==> src/rtl/filter_bank_pkg.sv <==
// Shared types and helpers for the matched-filter bank sequencer.
// fp32 compare assumes a positive threshold.
package filter_bank_pkg;

  localparam int          N_FILT_DEF = 6;
  localparam int          X_LEN_DEF  = 2048;
  localparam logic [31:0] FP32_1000  = 32'h447A0000;

  typedef logic [63:0] sample_t;

  typedef enum logic [1:0] {
    S_IDLE,
    S_RUN,
    S_DRAIN,
    S_DECIDE
  } fbc_state_e;

  // Positive fp32 orders like its magnitude bits; NaN never qualifies
  function automatic logic fp32_ge_pos(
    input logic [31:0] x,
    input logic [31:0] th
  );
    logic nan;
    nan = (&x[30:23]) && (|x[22:0]);
    return !x[31] && !nan && (x[30:0] >= th[30:0]);
  endfunction

endpackage

==> src/rtl/filter_bank_ctrl_if.sv <==
// Filter-side bus of the sequencer: start handshakes, broadcast
// sample FIFO port and per-filter result collection.
interface filter_bank_ctrl_if
  import filter_bank_pkg::*;
#(
  parameter int N_FILT = N_FILT_DEF
);

  logic [N_FILT-1:0]    f_start;
  logic [N_FILT-1:0]    f_ready;
  logic [N_FILT-1:0]    f_done;
  sample_t              f_x_dout;
  logic [N_FILT-1:0]    f_x_empty_n;
  logic [N_FILT-1:0]    f_x_read;
  logic [N_FILT*32-1:0] f_max;
  logic [N_FILT-1:0]    f_max_vld;

  modport master (
    output f_start,
    output f_x_dout,
    output f_x_empty_n,
    input  f_ready,
    input  f_done,
    input  f_x_read,
    input  f_max,
    input  f_max_vld
  );

  modport slave (
    input  f_start,
    input  f_x_dout,
    input  f_x_empty_n,
    output f_ready,
    output f_done,
    output f_x_read,
    output f_max,
    output f_max_vld
  );

endinterface

==> src/rtl/filter_bank_ctrl_bcast_reg.sv <==
// One-entry fan-out register: each filter takes the held sample once,
// the entry frees when every filter has taken it.
module bcast_reg
  import filter_bank_pkg::*;
#(
  parameter int N = N_FILT_DEF
) (
  input  logic         ap_clk,
  input  logic         ap_rst,
  input  logic         load,
  input  sample_t      din,
  input  logic [N-1:0] rd,
  output sample_t      dout,
  output logic [N-1:0] empty_n,
  output logic         hold_valid,
  output logic         frees
);

  logic [N-1:0] taken_q;
  logic [N-1:0] taken_d;

  // This cycle's reads count toward freeing the entry
  always_comb begin
    empty_n = {N{hold_valid}} & ~taken_q;
    taken_d = taken_q | (rd & empty_n);
    frees   = hold_valid & (&taken_d);
  end

  always_ff @(posedge ap_clk) begin
    if (ap_rst) begin
      hold_valid <= 1'b0;
      taken_q    <= '0;
      dout       <= '0;
    end else if (load) begin
      dout       <= din;
      hold_valid <= 1'b1;
      taken_q    <= '0;
    end else if (frees) begin
      hold_valid <= 1'b0;
      taken_q    <= '0;
    end else begin
      taken_q    <= taken_d;
    end
  end

endmodule

==> src/rtl/filter_bank_ctrl.sv <==
// Matched-filter bank sequencer: starts all filters, broadcasts one
// frame, collects maxima and resolves the detection index.
module filter_bank_ctrl
  import filter_bank_pkg::*;
#(
  parameter int          N_FILT  = N_FILT_DEF,
  parameter int          X_LEN   = X_LEN_DEF,
  parameter logic [31:0] THRESH  = FP32_1000,
  parameter int          TIMEOUT = 65536
) (
  input  logic               ap_clk,
  input  logic               ap_rst,
  input  logic               start,
  output logic               busy,
  output logic               done,
  output logic               err,
  input  sample_t            s_data,
  input  logic               s_valid,
  output logic               s_ready,
  filter_bank_ctrl_if.master fb,
  output logic [2:0]         zhzq,
  output logic               zhzq_vld
);

  localparam int CW = $clog2(X_LEN + 1);
  localparam int TW = $clog2(TIMEOUT + 1);
  localparam logic [CW-1:0] XL_C    = CW'(X_LEN);
  localparam logic [TW-1:0] TO_LAST = TW'(TIMEOUT - 1);

  fbc_state_e state_q;
  fbc_state_e state_d;

  logic [CW-1:0]     ld_cnt;
  logic [TW-1:0]     to_cnt;
  logic [N_FILT-1:0] started;
  logic [N_FILT-1:0] done_m;
  logic [N_FILT-1:0] cap_m;
  logic [31:0]       max_r [N_FILT];

  logic       hold_valid;
  logic       frees;
  logic       load;
  logic       timed_out;
  logic       collect;
  logic [2:0] zhzq_d;
  logic       vld_d;

  bcast_reg #(
    .N (N_FILT)
  ) u_bcast (
    .ap_clk     (ap_clk),
    .ap_rst     (ap_rst),
    .load       (load),
    .din        (s_data),
    .rd         (fb.f_x_read),
    .dout       (fb.f_x_dout),
    .empty_n    (fb.f_x_empty_n),
    .hold_valid (hold_valid),
    .frees      (frees)
  );

  assign busy      = (state_q != S_IDLE);
  assign timed_out = (to_cnt == TO_LAST);
  assign collect   = (state_q == S_RUN) ||
                     (state_q == S_DRAIN);

  always_comb begin
    state_d    = state_q;
    s_ready    = 1'b0;
    load       = 1'b0;
    fb.f_start = '0;
    unique case (state_q)
      S_IDLE: begin
        if (start) state_d = S_RUN;
      end
      S_RUN: begin
        fb.f_start = ~started;
        s_ready    = (ld_cnt != XL_C) &&
                     (!hold_valid || frees);
        load       = s_ready && s_valid;
        if (ld_cnt == XL_C && !hold_valid && &started)
          state_d = S_DRAIN;
      end
      S_DRAIN: begin
        if (&done_m || timed_out) state_d = S_DECIDE;
      end
      S_DECIDE: state_d = S_IDLE;
      default:  state_d = S_IDLE;
    endcase
  end

  // Lowest captured index over threshold wins; last filter is not scanned
  always_comb begin
    zhzq_d = '0;
    vld_d  = 1'b0;
    for (int j = N_FILT - 2; j >= 0; j--) begin
      if (cap_m[j] && fp32_ge_pos(max_r[j], THRESH)) begin
        zhzq_d = 3'(N_FILT - 1 - j);
        vld_d  = 1'b1;
      end
    end
  end

  always_ff @(posedge ap_clk) begin
    if (ap_rst) begin
      state_q  <= S_IDLE;
      ld_cnt   <= '0;
      to_cnt   <= '0;
      started  <= '0;
      done_m   <= '0;
      cap_m    <= '0;
      done     <= 1'b0;
      err      <= 1'b0;
      zhzq     <= '0;
      zhzq_vld <= 1'b0;
    end else begin
      state_q <= state_d;
      done    <= 1'b0;
      if (state_q == S_IDLE && start) begin
        ld_cnt  <= '0;
        to_cnt  <= '0;
        started <= '0;
        done_m  <= '0;
        cap_m   <= '0;
      end
      if (load) ld_cnt <= ld_cnt + 1'b1;
      if (state_q == S_RUN)
        started <= started | (fb.f_start & fb.f_ready);
      if (collect) begin
        done_m <= done_m | fb.f_done;
        cap_m  <= cap_m | fb.f_max_vld;
      end
      if (state_q == S_DRAIN) to_cnt <= to_cnt + 1'b1;
      if (state_q == S_DECIDE) begin
        done     <= 1'b1;
        err      <= ~&done_m;
        zhzq     <= zhzq_d;
        zhzq_vld <= vld_d;
      end
    end
  end

  // Only the first reported maximum per frame is kept
  always_ff @(posedge ap_clk) begin
    for (int i = 0; i < N_FILT; i++) begin
      if (collect && fb.f_max_vld[i] && !cap_m[i])
        max_r[i] <= fb.f_max[32*i +: 32];
    end
  end

endmodule

==> src/flat_wrapper.sv <==
// flat-port wrapper written by rule: the top's interface ports become plain ports
module filter_bank_ctrl_flat import filter_bank_pkg::*;
#(
  parameter int          N_FILT  = N_FILT_DEF,
  parameter int          X_LEN   = X_LEN_DEF,
  parameter logic [31:0] THRESH  = FP32_1000,
  parameter int          TIMEOUT = 65536
)
  (ap_clk, ap_rst, start, busy, done, err, s_data, s_valid, s_ready, zhzq, zhzq_vld, fb_f_start, fb_f_x_dout, fb_f_x_empty_n, fb_f_ready, fb_f_done, fb_f_x_read, fb_f_max, fb_f_max_vld);
  filter_bank_ctrl_if #(.N_FILT(N_FILT)) fb_i ();
  input  logic ap_clk;
  input  logic ap_rst;
  input  logic start;
  output logic busy;
  output logic done;
  output logic err;
  input  sample_t s_data;
  input  logic s_valid;
  output logic s_ready;
  output logic [2:0] zhzq;
  output logic zhzq_vld;
  output wire logic [$bits(fb_i.f_start)-1:0] fb_f_start;
  output wire logic [$bits(fb_i.f_x_dout)-1:0] fb_f_x_dout;
  output wire logic [$bits(fb_i.f_x_empty_n)-1:0] fb_f_x_empty_n;
  input wire logic [$bits(fb_i.f_ready)-1:0] fb_f_ready;
  input wire logic [$bits(fb_i.f_done)-1:0] fb_f_done;
  input wire logic [$bits(fb_i.f_x_read)-1:0] fb_f_x_read;
  input wire logic [$bits(fb_i.f_max)-1:0] fb_f_max;
  input wire logic [$bits(fb_i.f_max_vld)-1:0] fb_f_max_vld;
  assign fb_f_start = fb_i.f_start;
  assign fb_f_x_dout = fb_i.f_x_dout;
  assign fb_f_x_empty_n = fb_i.f_x_empty_n;
  assign fb_i.f_ready = fb_f_ready;
  assign fb_i.f_done = fb_f_done;
  assign fb_i.f_x_read = fb_f_x_read;
  assign fb_i.f_max = fb_f_max;
  assign fb_i.f_max_vld = fb_f_max_vld;
  filter_bank_ctrl #(.N_FILT(N_FILT), .X_LEN(X_LEN), .THRESH(THRESH), .TIMEOUT(TIMEOUT)) u_core (.ap_clk(ap_clk), .ap_rst(ap_rst), .start(start), .busy(busy), .done(done), .err(err), .s_data(s_data), .s_valid(s_valid), .s_ready(s_ready), .fb(fb_i), .zhzq(zhzq), .zhzq_vld(zhzq_vld));
endmodule
==> config.mk <==
export PLATFORM = asap7
export DESIGN_NAME = filter_bank_ctrl_flat
export DESIGN_NICKNAME = d
export VERILOG_FILES = /design/src/rtl/filter_bank_pkg.sv /design/src/rtl/filter_bank_ctrl_if.sv /design/src/rtl/filter_bank_ctrl_bcast_reg.sv /design/src/rtl/filter_bank_ctrl.sv /design/src/flat_wrapper.sv
export SDC_FILE = /design/constraint.sdc
export NUM_CORES = 1
export LEC_CHECK = 0
export ABC_AREA = 1
export BUFFER_PORTS_ARGS = -buffer_cell BUFx3_ASAP7_75t_R
export CAP_MARGIN = 20
export CORE_UTILIZATION = 49
export CORNER = BC
export DETAILED_ROUTE_END_ITERATION = 10
export HOLD_SLACK_MARGIN = 3.0
export PLACE_DENSITY = 0.87
export SETUP_SLACK_MARGIN = 15.0
export SYNTH_ARGS = -nofsm -noshare
export SYNTH_HDL_FRONTEND = slang
export SYNTH_SLANG_ARGS = --single-unit
==> constraint.sdc <==
# times in ps, capacitances in fF
create_clock -name ap_clk -period 195 [get_ports ap_clk]
set_input_delay 19.5 -clock ap_clk [delete_from_list [all_inputs] [get_ports ap_clk]]
set_output_delay 19.5 -clock ap_clk [all_outputs]
set_load 10 [all_outputs]
==> asap7_excerpts/config.mk <==
# Excerpt of asap7/config.mk
# The design's config.mk overrides what is set with ?=.
export DONT_USE_CELLS          = *x1p*_ASAP7* *xp*_ASAP7*
export DONT_USE_CELLS          += SDF* ICG*
export PLACE_DENSITY ?= 0.60
export MIN_ROUTING_LAYER       ?= M2
export MIN_CLK_ROUTING_LAYER   ?= M4
export MAX_ROUTING_LAYER       ?= M7
==> asap7_excerpts/tech.lef <==
# Excerpt of asap7/lef/asap7_tech_1x_201209.lef
LAYER M2
  TYPE ROUTING ;
  DIRECTION HORIZONTAL ;
  WIDTH 0.018 ;
  PITCH 0.045 0.036 ;
END M2
LAYER M3
  TYPE ROUTING ;
  DIRECTION VERTICAL ;
  PITCH 0.036 ;
  WIDTH 0.018 ;
END M3
LAYER M4
  TYPE ROUTING ;
  DIRECTION HORIZONTAL ;
  PITCH 0.048 ;
  WIDTH 0.024 ;
END M4
LAYER M5
  TYPE ROUTING ;
  DIRECTION VERTICAL ;
  PITCH 0.048 ;
  WIDTH 0.024 ;
END M5
LAYER M6
  TYPE ROUTING ;
  DIRECTION HORIZONTAL ;
  PITCH 0.064 ;
  WIDTH 0.032 ;
END M6
LAYER M7
  TYPE ROUTING ;
  DIRECTION VERTICAL ;
  PITCH 0.064 ;
  WIDTH 0.032 ;
  TYPE ROUTING ;
  DIRECTION VERTICAL ;
END M7
# Excerpt of asap7/lef/asap7sc7p5t_28_R_1x_220121a.lef
SITE asap7sc7p5t
  CLASS CORE ;
  SIZE 0.054 BY 0.270 ;
END asap7sc7p5t
==> asap7_excerpts/setRC.tcl <==
# Excerpt of asap7/setRC.tcl
# kohm/um and fF/um, for estimates until the routed wires are extracted.
set_layer_rc -layer M2 -resistance 4.62311E-02 -capacitance 1.84542E-01
set_layer_rc -layer M3 -resistance 3.63251E-02 -capacitance 1.53955E-01
set_layer_rc -layer M4 -resistance 2.03083E-02 -capacitance 1.89434E-01
set_layer_rc -layer M5 -resistance 1.93005E-02 -capacitance 1.71593E-01
set_layer_rc -layer M6 -resistance 1.18619E-02 -capacitance 1.76146E-01
set_layer_rc -layer M7 -resistance 1.25311E-02 -capacitance 1.47030E-01
set_wire_rc -signal -resistance 3.23151E-02 -capacitance 1.73323E-01
set_wire_rc -clock -resistance 5.13971E-02 -capacitance 1.44549E-01
==> asap7_excerpts/cells.lib <==
/* Parts of the Liberty data used for synthesis and timing (excerpt, values as in the source).
   Cells: for some kinds of gate, the type with the most total area after synthesis (run 1). It also
   covers part of the worst setup path after synthesis (run 1). Delay tables are given for some arcs
   of that path, cut to the rows and columns near its slews and loads. Further tables are examples,
   with their first few index points only. All files have the units and conditions of the first.
   Other cells, attributes and tables are omitted. */
/* asap7/lib/NLDM/asap7sc7p5t_AO_RVT_FF_nldm_211120.lib.gz */
library (asap7sc7p5t_AO_RVT_FF_nldm_211120) {
  delay_model : table_lookup;
  capacitive_load_unit (1,ff);
  leakage_power_unit : "1pW";
  time_unit : "1ps";
  voltage_unit : "1V";
  input_threshold_pct_fall : 50;
  input_threshold_pct_rise : 50;
  nom_temperature : 0;
  nom_voltage : 0.77;
  output_threshold_pct_fall : 50;
  output_threshold_pct_rise : 50;
  slew_lower_threshold_pct_fall : 10;
  slew_lower_threshold_pct_rise : 10;
  slew_upper_threshold_pct_fall : 90;
  slew_upper_threshold_pct_rise : 90;
  operating_conditions (PVT_0P77V_0C) {
    process : 1;
    temperature : 0;
    voltage : 0.77;
  }
  lu_table_template (delay_template_7x7_x1) {
    variable_1 : input_net_transition;
    variable_2 : total_output_net_capacitance;
  }
  cell (AOI21x1_ASAP7_75t_R) {
    area : 0.11664;
    pin (Y) {
      direction : output;
      function : "(!A1 * !B) + (!A2 * !B)";
      max_capacitance : 23.04;
      timing () {
        related_pin : "A2";
        timing_sense : negative_unate;
        timing_type : combinational;
        cell_rise (delay_template_7x7_x1) {
          index_1 ("10, 20, 40");
          index_2 ("0.36, 0.72, 1.44");
          values ( \
            "7.76555, 8.77546, 10.6628", \
            "9.39493, 10.5845, 12.7651", \
            "11.7534, 13.1869, 15.8286" \
          );
        }
      }
    }
    pin (A1) {
      direction : input;
      capacitance : 1.23979;
    }
    pin (A2) {
      direction : input;
      capacitance : 1.08977;
    }
    pin (B) {
      direction : input;
      capacitance : 1.24162;
    }
  }
}
/* asap7/lib/NLDM/asap7sc7p5t_INVBUF_RVT_FF_nldm_220122.lib.gz */
library (asap7sc7p5t_INVBUF_RVT_FF_nldm_211120) {
  lu_table_template (delay_template_7x7_x1) {
    variable_1 : input_net_transition;
    variable_2 : total_output_net_capacitance;
  }
  cell (BUFx2_ASAP7_75t_R) {
    area : 0.0729;
    pin (Y) {
      direction : output;
      function : "A";
      max_capacitance : 92.16;
      timing () {
        related_pin : "A";
        timing_sense : positive_unate;
        timing_type : combinational;
        cell_fall (delay_template_7x7_x1) {
          index_1 ("20, 40");
          index_2 ("5.76, 11.52, 23.04");
          values ( \
            "24.1683, 31.066, 44.5322", \
            "29.1814, 36.1697, 49.6531" \
          );
        }
      }
    }
    pin (A) {
      direction : input;
      capacitance : 0.577042;
    }
  }
  cell (INVx1_ASAP7_75t_R) {
    area : 0.04374;
    pin (Y) {
      direction : output;
      function : "!A";
      max_capacitance : 46.08;
      timing () {
        related_pin : "A";
        timing_sense : negative_unate;
        timing_type : combinational;
        cell_rise (delay_template_7x7_x1) {
          index_1 ("20, 40");
          index_2 ("2.88, 5.76");
          values ( \
            "16.0743, 23.6779", \
            "21.4407, 30.6086" \
          );
        }
      }
    }
    pin (A) {
      direction : input;
      capacitance : 0.683716;
    }
  }
}
/* asap7/lib/NLDM/asap7sc7p5t_OA_RVT_FF_nldm_211120.lib.gz */
library (asap7sc7p5t_OA_RVT_FF_nldm_211120) {
  cell (OA21x2_ASAP7_75t_R) {
    area : 0.10206;
    leakage_power () {
      value : 118.393;
    }
    pin (Y) {
      direction : output;
      function : "(A1 * B) + (A2 * B)";
      max_capacitance : 92.16;
    }
    pin (A1) {
      direction : input;
      capacitance : 0.618357;
    }
    pin (A2) {
      direction : input;
      capacitance : 0.64849;
    }
    pin (B) {
      direction : input;
      capacitance : 0.636321;
    }
  }
}
/* asap7/lib/NLDM/asap7sc7p5t_SIMPLE_RVT_FF_nldm_211120.lib.gz */
library (asap7sc7p5t_SIMPLE_RVT_FF_nldm_250407) {
  lu_table_template (delay_template_7x7) {
    variable_1 : input_net_transition;
    variable_2 : total_output_net_capacitance;
  }
  power_lut_template (power_template_7x7) {
    variable_1 : input_transition_time;
    variable_2 : total_output_net_capacitance;
  }
  cell (NAND2x1_ASAP7_75t_R) {
    area : 0.08748;
    cell_leakage_power : 73.0228;
    leakage_power () {
      value : 73.0228;
    }
    pin (Y) {
      direction : output;
      function : "(!A) + (!B)";
      max_capacitance : 46.08;
      timing () {
        related_pin : "A";
        timing_sense : negative_unate;
        timing_type : combinational;
        cell_rise (delay_template_7x7) {
          index_1 ("10, 20, 40");
          index_2 ("11.52, 23.04");
          values ( \
            "38.2052, 68.507", \
            "41.6977, 72.0438", \
            "48.736, 79.0879" \
          );
        }
      }
      internal_power () {
        related_pin : "B";
        rise_power (power_template_7x7) {
          index_1 ("5, 10, 20");
          index_2 ("0.72, 1.44");
          values ( \
            "0.258992, 0.283162", \
            "0.236216, 0.257186", \
            "0.228164, 0.240709" \
          );
        }
      }
    }
    pin (A) {
      direction : input;
      capacitance : 1.07898;
    }
    pin (B) {
      direction : input;
      capacitance : 1.08055;
    }
  }
  cell (NOR2x1_ASAP7_75t_R) {
    area : 0.08748;
    pin (Y) {
      direction : output;
      function : "(!A * !B)";
      max_capacitance : 46.08;
      timing () {
        related_pin : "B";
        timing_sense : negative_unate;
        timing_type : combinational;
        cell_fall (delay_template_7x7) {
          index_1 ("20, 40, 80");
          index_2 ("1.44, 2.88");
          values ( \
            "11.4265, 15.6103", \
            "14.5169, 20.0074", \
            "18.6409, 25.8586" \
          );
        }
      }
    }
    pin (A) {
      direction : input;
      capacitance : 1.08944;
    }
    pin (B) {
      direction : input;
      capacitance : 1.10419;
    }
  }
}
/* asap7/lib/NLDM/asap7sc7p5t_SEQ_RVT_FF_nldm_220123.lib */
library (asap7sc7p5t_SEQ_RVT_FF_nldm_220123) {
  power_lut_template (passive_power_template_7x1) {
    variable_1 : input_transition_time;
  }
  cell (DFFHQNx1_ASAP7_75t_R) {
    area : 0.2916;
    leakage_power () {
      value : 150.698;
    }
    pin (QN) {
      direction : output;
      function : "IQN";
      max_capacitance : 46.08;
    }
    pin (CLK) {
      direction : input;
      capacitance : 0.52201;
      internal_power () {
        when : "(!D * !QN)";
        fall_power (passive_power_template_7x1) {
          index_1 ("5, 10");
          values ( \
            "0.729938, 0.724046" \
          );
        }
      }
    }
    pin (D) {
      direction : input;
      capacitance : 0.62135;
    }
    ff (IQN,IQNN) {
      clocked_on : "CLK";
      next_state : "!D";
    }
  }
}
; ---- Word-level counts from Yosys, hierarchy flattened
; Memories as Yosys holds them, arrays and structs flattened.
; Cells that the tools add are included.
[totals]
mem_bits_rw = 192
n_memories = 1
reg_bits = 126
word_cells = 160
inputBits = 284
[memory_table]
columns = memory, depth, width, rd, rd_clocked_by_memory_dff, wr, line_no
row1 = u_core.max_r, 6, 32, 5, 0, 6, filter_bank_ctrl.sv:38  ; logic [31:0] max_r [N_FILT];
[classes]
mux = 40
n_eq_ne = 9
n_lt_le_gt_ge = 5
addsub = 2
reduce_logical = 80
n_bitwise = 10
[ops]
columns = operator, n
row1 = $ge A31 B31 Y1 const B, 5
row2 = $reduce_or A23 Y1, 5
row3 = $reduce_and A8 Y1, 5
row4 = $logic_and A1 B1 Y1, 37
row5 = $mux W17, 2
row6 = $mux W6, 5
row7 = $mux W12, 2
row8 = $or A6 B6 Y6, 4
row9 = $mux W1, 23
row10 = $and A6 B6 Y6, 3
row11 = $logic_not A1 Y1, 18
row12 = $reduce_and A6 Y1, 3
row13 = $add A17 B1 Y17 const B, 1
row14 = $eq A17 B16 Y1 const B, 1
row15 = $add A12 B1 Y12 const B, 1
row16 = $eq A12 B12 Y1 const B, 1
row17 = $ne A12 B12 Y1 const B, 1
row18 = $not A6 Y6, 2
row19 = $reduce_bool A2 Y1, 6
row20 = $mux W2, 5
row21 = $pmux W2 S4, 1
row22 = $mux W3, 2
row23 = $eq A2 B2 Y1 const B, 2
row24 = $ne A2 B1 Y1 const B, 2
row25 = 7 further kinds, 9

; ---- Longest topological paths before layout
; Gate-level depths: netlist (run 1).
; An unclocked memory read counts as a cell.
[logic_depth]
depth_word = 12
depth_mapped = 12
mapped_depth_nobuf = 10

; ---- By module
; Synthesis (run 1) repeated with hierarchy kept, for this count alone.
[unflattened]
hier_cells = 1328
area_unflattened_um2 = 178.007
[modules_own_cells]
columns = module, cells_each, n_inst, area_each_um2
row1 = filter_bank_ctrl, 1004, 1, 136.381
row2 = bcast_reg, 324, 1, 41.626

; ---- Worst setup path before layout (run 1)
; Ideal clock, no wire load.
[synth_path]
kind = reg2reg
from = register u_core.state_q[1]
to = register u_core.ld_cnt[4]
arrival_ps = 211.1
setup_slack_ps = -31.2
n_path_buf = 2
period_less_slack_ps = 226.2
path_stages_with_launch = 8
setup_ps = 15.1
cell_sequence = DFFHQNx1 -> BUFx2 -> NAND2x1 -> NOR2x1 -> INVx1 -> BUFx2 -> NAND3x1 -> AOI21x1
[synth_between]
elab_chain_len = 3
[synth_rtl]
columns = element, line_no
row1 = from (decl), filter_bank_ctrl.sv:30  ; fbc_state_e state_q;
row2 = from (signal assigned), filter_bank_ctrl.sv:117  ; state_q <= state_d;
row3 = $eq A2 B1 Y1 / $logic_not A2 Y1 (equally long branches), "filter_bank_ctrl.sv:72, filter_bank_ctrl.sv:119"
row4 = $mux W1 / $logic_and A1 B1 Y1 (equally long branches), "filter_bank_ctrl.sv:72, filter_bank_ctrl.sv:119"
row5 = $mux W12 / $reduce_bool A2 Y1 (equally long branches), n/a
row6 = to (signal assigned), filter_bank_ctrl.sv:126  ; if (load) ld_cnt <= ld_cnt + 1'b1;
row7 = to (decl), filter_bank_ctrl.sv:33  ; logic [CW-1:0] ld_cnt;
; Several ways; a longest one is shown, not always the timed one.
; A chain may end at the register's enable or synchronous reset.

; ---- Final worst setup path (run 1)
[layout_path]
from = register u_core.u_bcast.hold_valid
to = output port s_ready
[layout_between]
elab_chain_len = 8
[layout_rtl]
columns = element, line_no
row1 = from (decl), filter_bank_ctrl_bcast_reg.sv:15  ; output logic hold_valid,
row2 = from (signal assigned), filter_bank_ctrl_bcast_reg.sv:31  ; hold_valid <= 1'b0;
row3 = from (signal assigned), filter_bank_ctrl_bcast_reg.sv:36  ; hold_valid <= 1'b1;
row4 = from (signal assigned), filter_bank_ctrl_bcast_reg.sv:39  ; hold_valid <= 1'b0;
row5 = $and A6 B6 Y6, filter_bank_ctrl_bcast_reg.sv:24  ; empty_n = {N{hold_valid}} & ~taken_q;
row6 = $and A6 B6 Y6, filter_bank_ctrl_bcast_reg.sv:25  ; taken_d = taken_q | (rd & empty_n);
row7 = $or A6 B6 Y6, filter_bank_ctrl_bcast_reg.sv:25
row8 = $reduce_and A6 Y1, filter_bank_ctrl_bcast_reg.sv:26  ; frees = hold_valid & (&taken_d);
row9 = $and A1 B1 Y1, filter_bank_ctrl_bcast_reg.sv:26
row10 = $logic_or A1 B1 Y1 (*), filter_bank_ctrl.sv:79  ; (!hold_valid || frees);
row11 = $logic_and A1 B1 Y1 (*), filter_bank_ctrl.sv:78  ; s_ready = (ld_cnt != XL_C) &&
row12 = $mux W1 (*), filter_bank_ctrl.sv:72  ; unique case (state_q)
row13 = to (decl), flat_wrapper.sv:19  ; output logic s_ready;
; Mark *: on every way between the ends. The rest lies on a longest branch, timed or not.

; ---- Cells and area after synthesis (run 1), for the excerpt's cell types
[synth_cell_usage]
columns = cell, n, area_um2
row1 = DFFHQNx1, 285, 83.106
row2 = NAND2x1, 209, 18.283
row3 = OA21x2, 165, 16.840
row4 = AOI21x1, 96, 11.197
row5 = INVx1, 145, 6.342
row6 = NOR2x1, 47, 4.112
row7 = BUFx2, 26, 1.895
row8 = types not in the excerpt (28), 355, 38.477
row9 = all cells, 1328, 180.253

; ---- Worst setup path after synthesis (run 1), arc by arc
; Ideal clock, no wire load.
[synth_path_start]
kind = reg2reg
launch_clock_arrival_ps = 0.0
[synth_path_arcs]
columns = cell, arc, edge_in_out, in_slew_ps, load_fF, arc_delay_ps, t_out_ps
row1 = DFFHQNx1, CLK to QN, rise to fall, 0.0, 3.77, 42.8, 42.8
row2 = BUFx2, A to Y, fall to fall, 28.9, 7.09, 28.0, 70.8
row3 = NAND2x1, A to Y, fall to rise, 20.9, 12.21, 43.8, 114.6
row4 = NOR2x1, B to Y, rise to fall, 77.9, 2.43, 23.3, 138.0
row5 = INVx1, A to Y, fall to rise, 28.3, 3.16, 19.1, 157.1
row6 = BUFx2, A to Y, rise to rise, 25.0, 13.08, 34.3, 191.4
row7 = NAND3x1, C to Y, rise to fall, 41.6, 1.09, 10.7, 202.1
row8 = AOI21x1, A2 to Y, fall to rise, 12.9, 0.62, 9.0, 211.1
[synth_capture]
arrival_ps = 211.1
required_time_ps = 179.9
setup_slack_ps = -31.2

==> results of run 1 <==
[cells in the final DEF, fill, tap and decap left out, types with 40 or more instances in the layout]
cell	instances
BUFx2	877
BUFx3	428
DFFHQNx1	284
OA21x2	165
INVx1	141
NAND2x1	115
NAND2x2	96
AOI21x1	96
OAI21x1	88
BUFx6f	71
AND2x2	51
NOR2x1	44
AO21x1	40
[cells by family (layout without fill, tap and decap cells)]
group	count (synthesis)	after routing	synth area share (%)
DFF	285	285	46.1
xor gates and xnor gates	2	2	0.178
buffers and inverters	215	1596	7.07
AOI/OAI and AO/OA	403	403	24.3
and+or+nand+nor	423	428	22.4
[worst register-to-register path, delay by kind of cell (launching register included)]
kind | cells | stage delay (ps)
buf+inv | 5 | 77
simple gates | 5 | 62
flops | 1 | 49
compound gates | 3 | 44
[routing by layer]
metal / global-route usage (%) / up-vias / wire length (um)
M6: 0 / 2 / 2
M3: 29.9 / 2517 / 4010
M1: - / 7079 / -
M2: 28.2 / 10600 / 2180
M5: 3.73 / 2 / 580
M4: 3.69 / 494 / 1130
M7: 0 / - / 5
[cell usage after synthesis (all sizes together) (20+ instances only)]
library cell / number
NAND2: 211
OAI21: 88
AND3: 42
DFFHQN: 285
AOI21: 96
NAND3: 20
AO21: 40
NOR2: 48
INV: 149
AND2: 55
AND4: 29
BUF: 66
OA21: 165
[area by class of cell]
class,count,area (um^2)
fillers,783,49.2
inverters,149,6.84
clock buffers,51,7.45
clock inverters,1,0.0729
well taps,140,4.08
repair inverters,1,0.0583
multi-input cells,833,93.5
repair buffers,1394,117
flip-flops and latches,285,83.1
[stage by stage]
step                instance area (um^2)  power, mW  setup TNS (ps)
floorplan                            184       8.30           -1697
global placement                     218       8.84           -2412
detailed placement                   218       8.91           -2602
CTS                                  264       11.4           -3073
global route                         312       13.3           -8704
finish                               312       13.1           -7719
[power breakdown]
part,switching (mW),internal (mW)
clock network,0.846,0.944
registers,0.945,3.70
logic,3.33,3.38
[registers in the layout, indices dropped and copies added, names as in the netlist]
register and count:
u_core.cap_m 5, u_core.done 1, u_core.done_m 6, u_core.err 1, u_core.ld_cnt 12, u_core.max_r 160, u_core.started 6, u_core.state_q 2
u_core.to_cnt 17, u_core.u_bcast.dout 64, u_core.u_bcast.hold_valid 1, u_core.u_bcast.taken_q 6, u_core.zhzq 3, u_core.zhzq_vld 1
[path summary, 6_finish.rpt]
check	depth (start not counted)	end	slack [ps]
worst max-delay path	9	s_ready	-66
worst min-delay path	4	u_core.max_r[2][7]	-20
worst max register to register	13	u_core.u_bcast.dout[18]	-49
worst min register to register	1	u_core.u_bcast.dout[39]	37
[what timing repair did]
| item | 4_1_cts | 5_1_grt |
|---|---|---|
| setup buffers | 28 | 35 |
| pin swaps | 25 | 21 |
| cloned | 26 | 22 |
| hold buffers | 388 | 477 |
| resized for setup | 110 | 169 |
| setup endpoints to repair | 249 | 294 |
| endpoints found under the hold margin | 278 | 276 |
==> impl_metrics.env, run 1 <==
export IMPL_cp_startpoint="u_core.u_bcast.hold_valid"
export IMPL_final_nets=2979
export IMPL_reg2reg_from="u_core.u_bcast.hold_valid"
export IMPL_synthToLayoutAreaGrowth_pct=73.2
export IMPL_max_freq_mhz=3840
export IMPL_grt_max_degree=33
export IMPL_skew_ps=6.95
export IMPL_final_util_pct=86.4
export IMPL_cellPowerDensity_nw_per_um2=42100
export IMPL_post_route_period_util_pct=134
export IMPL_cts_tree="built"
export IMPL_yosysSeqAreaShare_pct=46.1
export IMPL_postSynthAreaPerCell_um2=0.136
export IMPL_status="finished with violations"
export IMPL_synth_distinct_cells=35
export IMPL_synth_area_leaders="DFFHQNx1 (46%), NAND2x1 (10%), OA21x2 (9.3%)"
export IMPL_finalMaxSlewViolations=0
export IMPL_drc=0
export IMPL_yosysWarnings=1
export IMPL_diodes=0
export IMPL_slowest_delay_ps=49
export IMPL_crit_type="reg2out"
export IMPL_grt_usage_pct=13.5
export IMPL_violations="negative hold slack, negative setup slack"
export IMPL_core_um2=361
export IMPL_avgRoutedWirePerCell_um=2.77
export IMPL_worstHoldStart="fb_f_max[71]"
export IMPL_maxCapViolCount=0
export IMPL_synthFlopType="DFFHQNx1"
export IMPL_cts_sinks=285
export IMPL_clock_tree_root_cell="BUFx4"
export IMPL_path_common_cell="NAND2x2"
export IMPL_cp_required_ps=176
export IMPL_finalSetupViolCount=274
export IMPL_critPathTopFamily="simple AND/OR/NAND/NOR gates"
export IMPL_cp_end_kind="primary output"
export IMPL_first_pass_iters=4
export IMPL_clk_latency_ps=79
export IMPL_ys_ff_latch=285
export IMPL_instances_no_fill=2854
export IMPL_htree_levels=1
export IMPL_dieArea_um2=449
export IMPL_die_h_um=21.2
export IMPL_initial_core_util_pct=49.9
export IMPL_first_iter_violations=390
export IMPL_crit_fanout=7
export IMPL_synth_area_um2=180
export IMPL_clk_path_buf_depth=3
export IMPL_drive_above_1_share_pct=66.8
export IMPL_portBuffers=334
export IMPL_min_path_type="in2reg"
export IMPL_io_pins=368
export IMPL_syn_inst=1328
export IMPL_grt_overflow_total=0
export IMPL_worst_path_buf_inv=3
export IMPL_leakagePower_nw=216
export IMPL_worst_pin_slew_ps=75.0
export IMPL_grt_pass1_wl_mm=8.03
export IMPL_grt_pass1_vias=15600
export IMPL_hpwl_mm=2.88
export IMPL_avgViaCountPerCell=7.23
export IMPL_async_reset_ff_share_pct=0
export IMPL_wirelength_mm=7.91
export IMPL_rows=70
export IMPL_hold_slack_ps=-20.5
export IMPL_start_kind="flip-flop"
export IMPL_placedCellCount=1826
export IMPL_ant_nets=0
export IMPL_num_vias=20600
export IMPL_rsz0062_at_grt="yes"
export IMPL_fp_dieW_um=21.2
export IMPL_hold_violations=114
export IMPL_cts_buffers=31
export IMPL_slowest_stage="DFFHQNx2"
export IMPL_synth_nets=1612
export IMPL_cp_arrival_ps=241
export IMPL_crit_chain="INVx6 > AO21x1 > NAND2x1 > NOR2x1 > NAND2x2 > NAND2x2 > BUFx6f > AND2x4 > BUFx12f"
export IMPL_synth_top_cell_area_share_pct=46.1
export IMPL_post_place_ws_ps=-35.2
export IMPL_gp_congestion=0.552
export IMPL_fin_ws_ps=-65.7
export IMPL_relSlewSlack_pct=76.6
export IMPL_ir_drop_mv=16.2
export IMPL_min_period_ps=261
export IMPL_yosys_area_top_type="DFFHQNx1"
export IMPL_clk_pin_slew_ps=13
Note: power is estimated with default switching activity, not from simulation.
==> inputs of run 2 (changes only) <==
CTS_BUF_LIST = BUFx16f_ASAP7_75t_R   (was unset)
GPL_TIMING_DRIVEN = 0   (was unset)
==> run 2 against run 1 <==
Against the previous run:
- the flow finishes with violations (negative setup slack)
- worst setup slack improved by 24 ps
- clock power shrank 10%
- combinational power grew 3.4%
- utilization decreased by 2.4 points
- fmax is 10% higher
- final cell count is 6.6% lower
- wire length is 11% lower
- sequential power is essentially flat
- critical path type unchanged
==> impl_metrics.env, run 2 (synthesis gave the netlist of run 1 again) <==
export IMPL_status="finished with violations"
export IMPL_violations="negative setup slack"
export IMPL_top_register="u_core.max_r"
export IMPL_ir_drop_mv=15.4
export IMPL_leakagePower_nw=215
export IMPL_initial_core_util_pct=49.9
export IMPL_gp_congestion=0.548
export IMPL_rsz0062_at_grt="yes"
export IMPL_cp_arrival_ps=217
export IMPL_num_vias=18800
export IMPL_wl_m3_mm=3.62
export IMPL_max_freq_mhz=4220
export IMPL_diodes=0
export IMPL_pwr_share_seq_pct=35.0
export IMPL_dieArea_um2=449
export IMPL_cts_sinks=285
export IMPL_cellPowerDensity_nw_per_um2=43400
export IMPL_hold_violations=0
export IMPL_crit_type="reg2out"
export IMPL_largest_reg_flops=160
export IMPL_post_place_ws_ps=-36.9
export IMPL_crit_chain="BUFx6f > INVx6 > AO21x1 > AND3x1 > NAND2x2 > NAND2x2 > AND2x4 > BUFx12f"
export IMPL_min_period_ps=237
export IMPL_min_path_type="in2reg"
export IMPL_critPathCapture="s_ready"
export IMPL_io_pins=368
export IMPL_rows=70
export IMPL_power_internal_mw=8.07
export IMPL_cts_buffers=16
export IMPL_cp_required_ps=176
export IMPL_post_route_period_util_pct=121
export IMPL_slowest_delay_ps=38
export IMPL_wl_m4_um=894
export IMPL_final_nets=2802
export IMPL_skew_ps=7.24
export IMPL_finalMaxSlewViolations=0
export IMPL_top_layer_used="M7"
export IMPL_grt_overflow_total=0
export IMPL_reg2reg_from="u_core.u_bcast.hold_valid"
export IMPL_core_um2=361
export IMPL_fp_dieW_um=21.2
export IMPL_grt_max_degree=25
export IMPL_num_fill_cells=911
export IMPL_relSlewSlack_pct=71.7
export IMPL_avgViaCountPerCell=7.04
export IMPL_clk_path_buf_depth=3
export IMPL_ant_nets=0
export IMPL_finalSetupViolCount=266
export IMPL_first_iter_violations=270
export IMPL_hpwl_mm=2.95
export IMPL_final_cell_mix="BUFx2 (722), BUFx3 (361), DFFHQNx1 (279)"
export IMPL_crit_fanout=8
export IMPL_die_h_um=21.2
export IMPL_grt_pass1_vias=15500
export IMPL_r2r_end="u_core.u_bcast.dout[50]"
export IMPL_drive_above_1_share_pct=64.6
export IMPL_drc=0
export IMPL_synthToLayoutAreaGrowth_pct=68.3
export IMPL_worst_pin_slew_ps=90.6
export IMPL_clk_pin_slew_ps=15
export IMPL_wl_m2_mm=2.06
export IMPL_grt_usage_pct=13.8
export IMPL_reg_top3="u_core.max_r x160, u_core.u_bcast.dout x64, u_core.to_cnt x17"
export IMPL_clk_latency_ps=61
export IMPL_final_common_cell="BUFx2"
export IMPL_p_comb_share_pct=52.7
export IMPL_grt_pass1_wl_mm=8.09
export IMPL_swShare_pct=38.7
export IMPL_path_common_cell="NAND2x2"
export IMPL_p_sw_mw=5.09
export IMPL_htree_levels=1
export IMPL_cp_startpoint="u_core.u_bcast.hold_valid"
export IMPL_clock_tree_root_cell="BUFx16f"
export IMPL_final_util_pct=84.0
export IMPL_p_clk_share_pct=12.2
export IMPL_avgRoutedWirePerCell_um=2.64
export IMPL_start_kind="flip-flop"
export IMPL_r2r_slack_ps=-38
export IMPL_wirelength_mm=7.04
export IMPL_tns_ps=-5647
export IMPL_cp_end_kind="primary output"
export IMPL_r2r_cells=13
export IMPL_slowest_stage="DFFHQNx1"
export IMPL_first_pass_iters=4
export IMPL_fin_ws_ps=-41.8
export IMPL_maxCapViolCount=0
export IMPL_cts_tree="built"
export IMPL_portBuffers=333
## run 2: cell count changes in the layout (fill, tap and decap cells not counted), moves of 5 or more
cell / change
DFFHQNx2: +5
NAND2x1: -9
INVx1: +6
BUFx6f: +33
BUFx12f: +10
NAND2x2: +9
DFFHQNx1: -5
BUFx2: -155
BUFx3: -67
BUFx4f: -8
BUFx8: -28
BUFx16f: +16
## run 2: what timing repair did
action,4_1_cts,5_1_grt
setup buffers,45,26
hold buffers,384,331
hold endpoints to repair,252,251
pin swaps,27,33
gates cloned,40,13
setup endpoints to repair,268,287
resized for setup,205,140
## run 2: area by class of cell
| type | count | area, um^2 | share of cell area (%) |
|---|---|---|---|
| Timing Repair Buffer | 1164 | 98.1 | 32.3 |
| Multi-Input combinational cell | 835 | 94.5 | 31.2 |
| Sequential cell | 285 | 83.2 | 27.4 |
| Buffer | 66 | 10.4 | 3.44 |
| Inverter | 149 | 6.87 | 2.26 |
| Clock buffer | 16 | 5.13 | 1.69 |
| Tap cell | 140 | 4.08 | 1.35 |
| Clock inverter | 11 | 0.933 | 0.308 |
| Timing Repair inverter | 1 | 0.146 | 0.0481 |
## run 2: stage by stage
stage	instances	area, um^2	power (mW)	hold WS (ps)
2_1_floorplan	1328	184	8.30	22.2
3_3_place_gp	1801	217	9.00	34.1
3_5_place_dp	1801	217	9.07	34.3
4_1_cts	2297	269	11.8	-24.7
5_1_grt	2667	303	13.3	3.30
6_report	2667	303	13.2	5.40
## run 2: routing by layer
layer,vias up,GRT usage (%)
M7,-,0
M6,2,0
M5,4,3.67
M4,392,3.80
M3,1932,30.0
M2,9728,29.2
M1,6716,-
## run 2: power groups by stage
stage	combinational [mW]	clock (mW)	sequential, mW
after floorplan	3.95	0	4.35
after global placement	4.60	0	4.40
after detailed placement	4.65	0	4.42
after CTS	5.81	1.58	4.40
after global routing	7.06	1.65	4.62
final	6.94	1.61	4.61
## run 2: how the worst min path moves through the flow
stage	start	cells after the start	slack, ps	to
CTS	fb_f_max[23]	2	-25	u_core.max_r[0][23]
finish	fb_f_max[29]	4	5	u_core.max_r[0][29]
floorplan	s_data[44]	2	22	u_core.u_bcast.dout[44]
global route	fb_f_max[29]	4	3	u_core.max_r[0][29]
global placement	s_data[49]	3	34	u_core.u_bcast.dout[49]
detailed placement	s_data[49]	3	34	u_core.u_bcast.dout[49]
## run 2: worst max-delay path, delay by kind of cell (launching register included)
| kind | cells | cell delay [ps] |
|---|---|---|
| AND/OR/NAND/NOR | 4 | 65 |
| buffers and inverters | 3 | 37 |
| flip-flops | 1 | 38 |
| AO/OA/AOI/OAI | 1 | 17 |
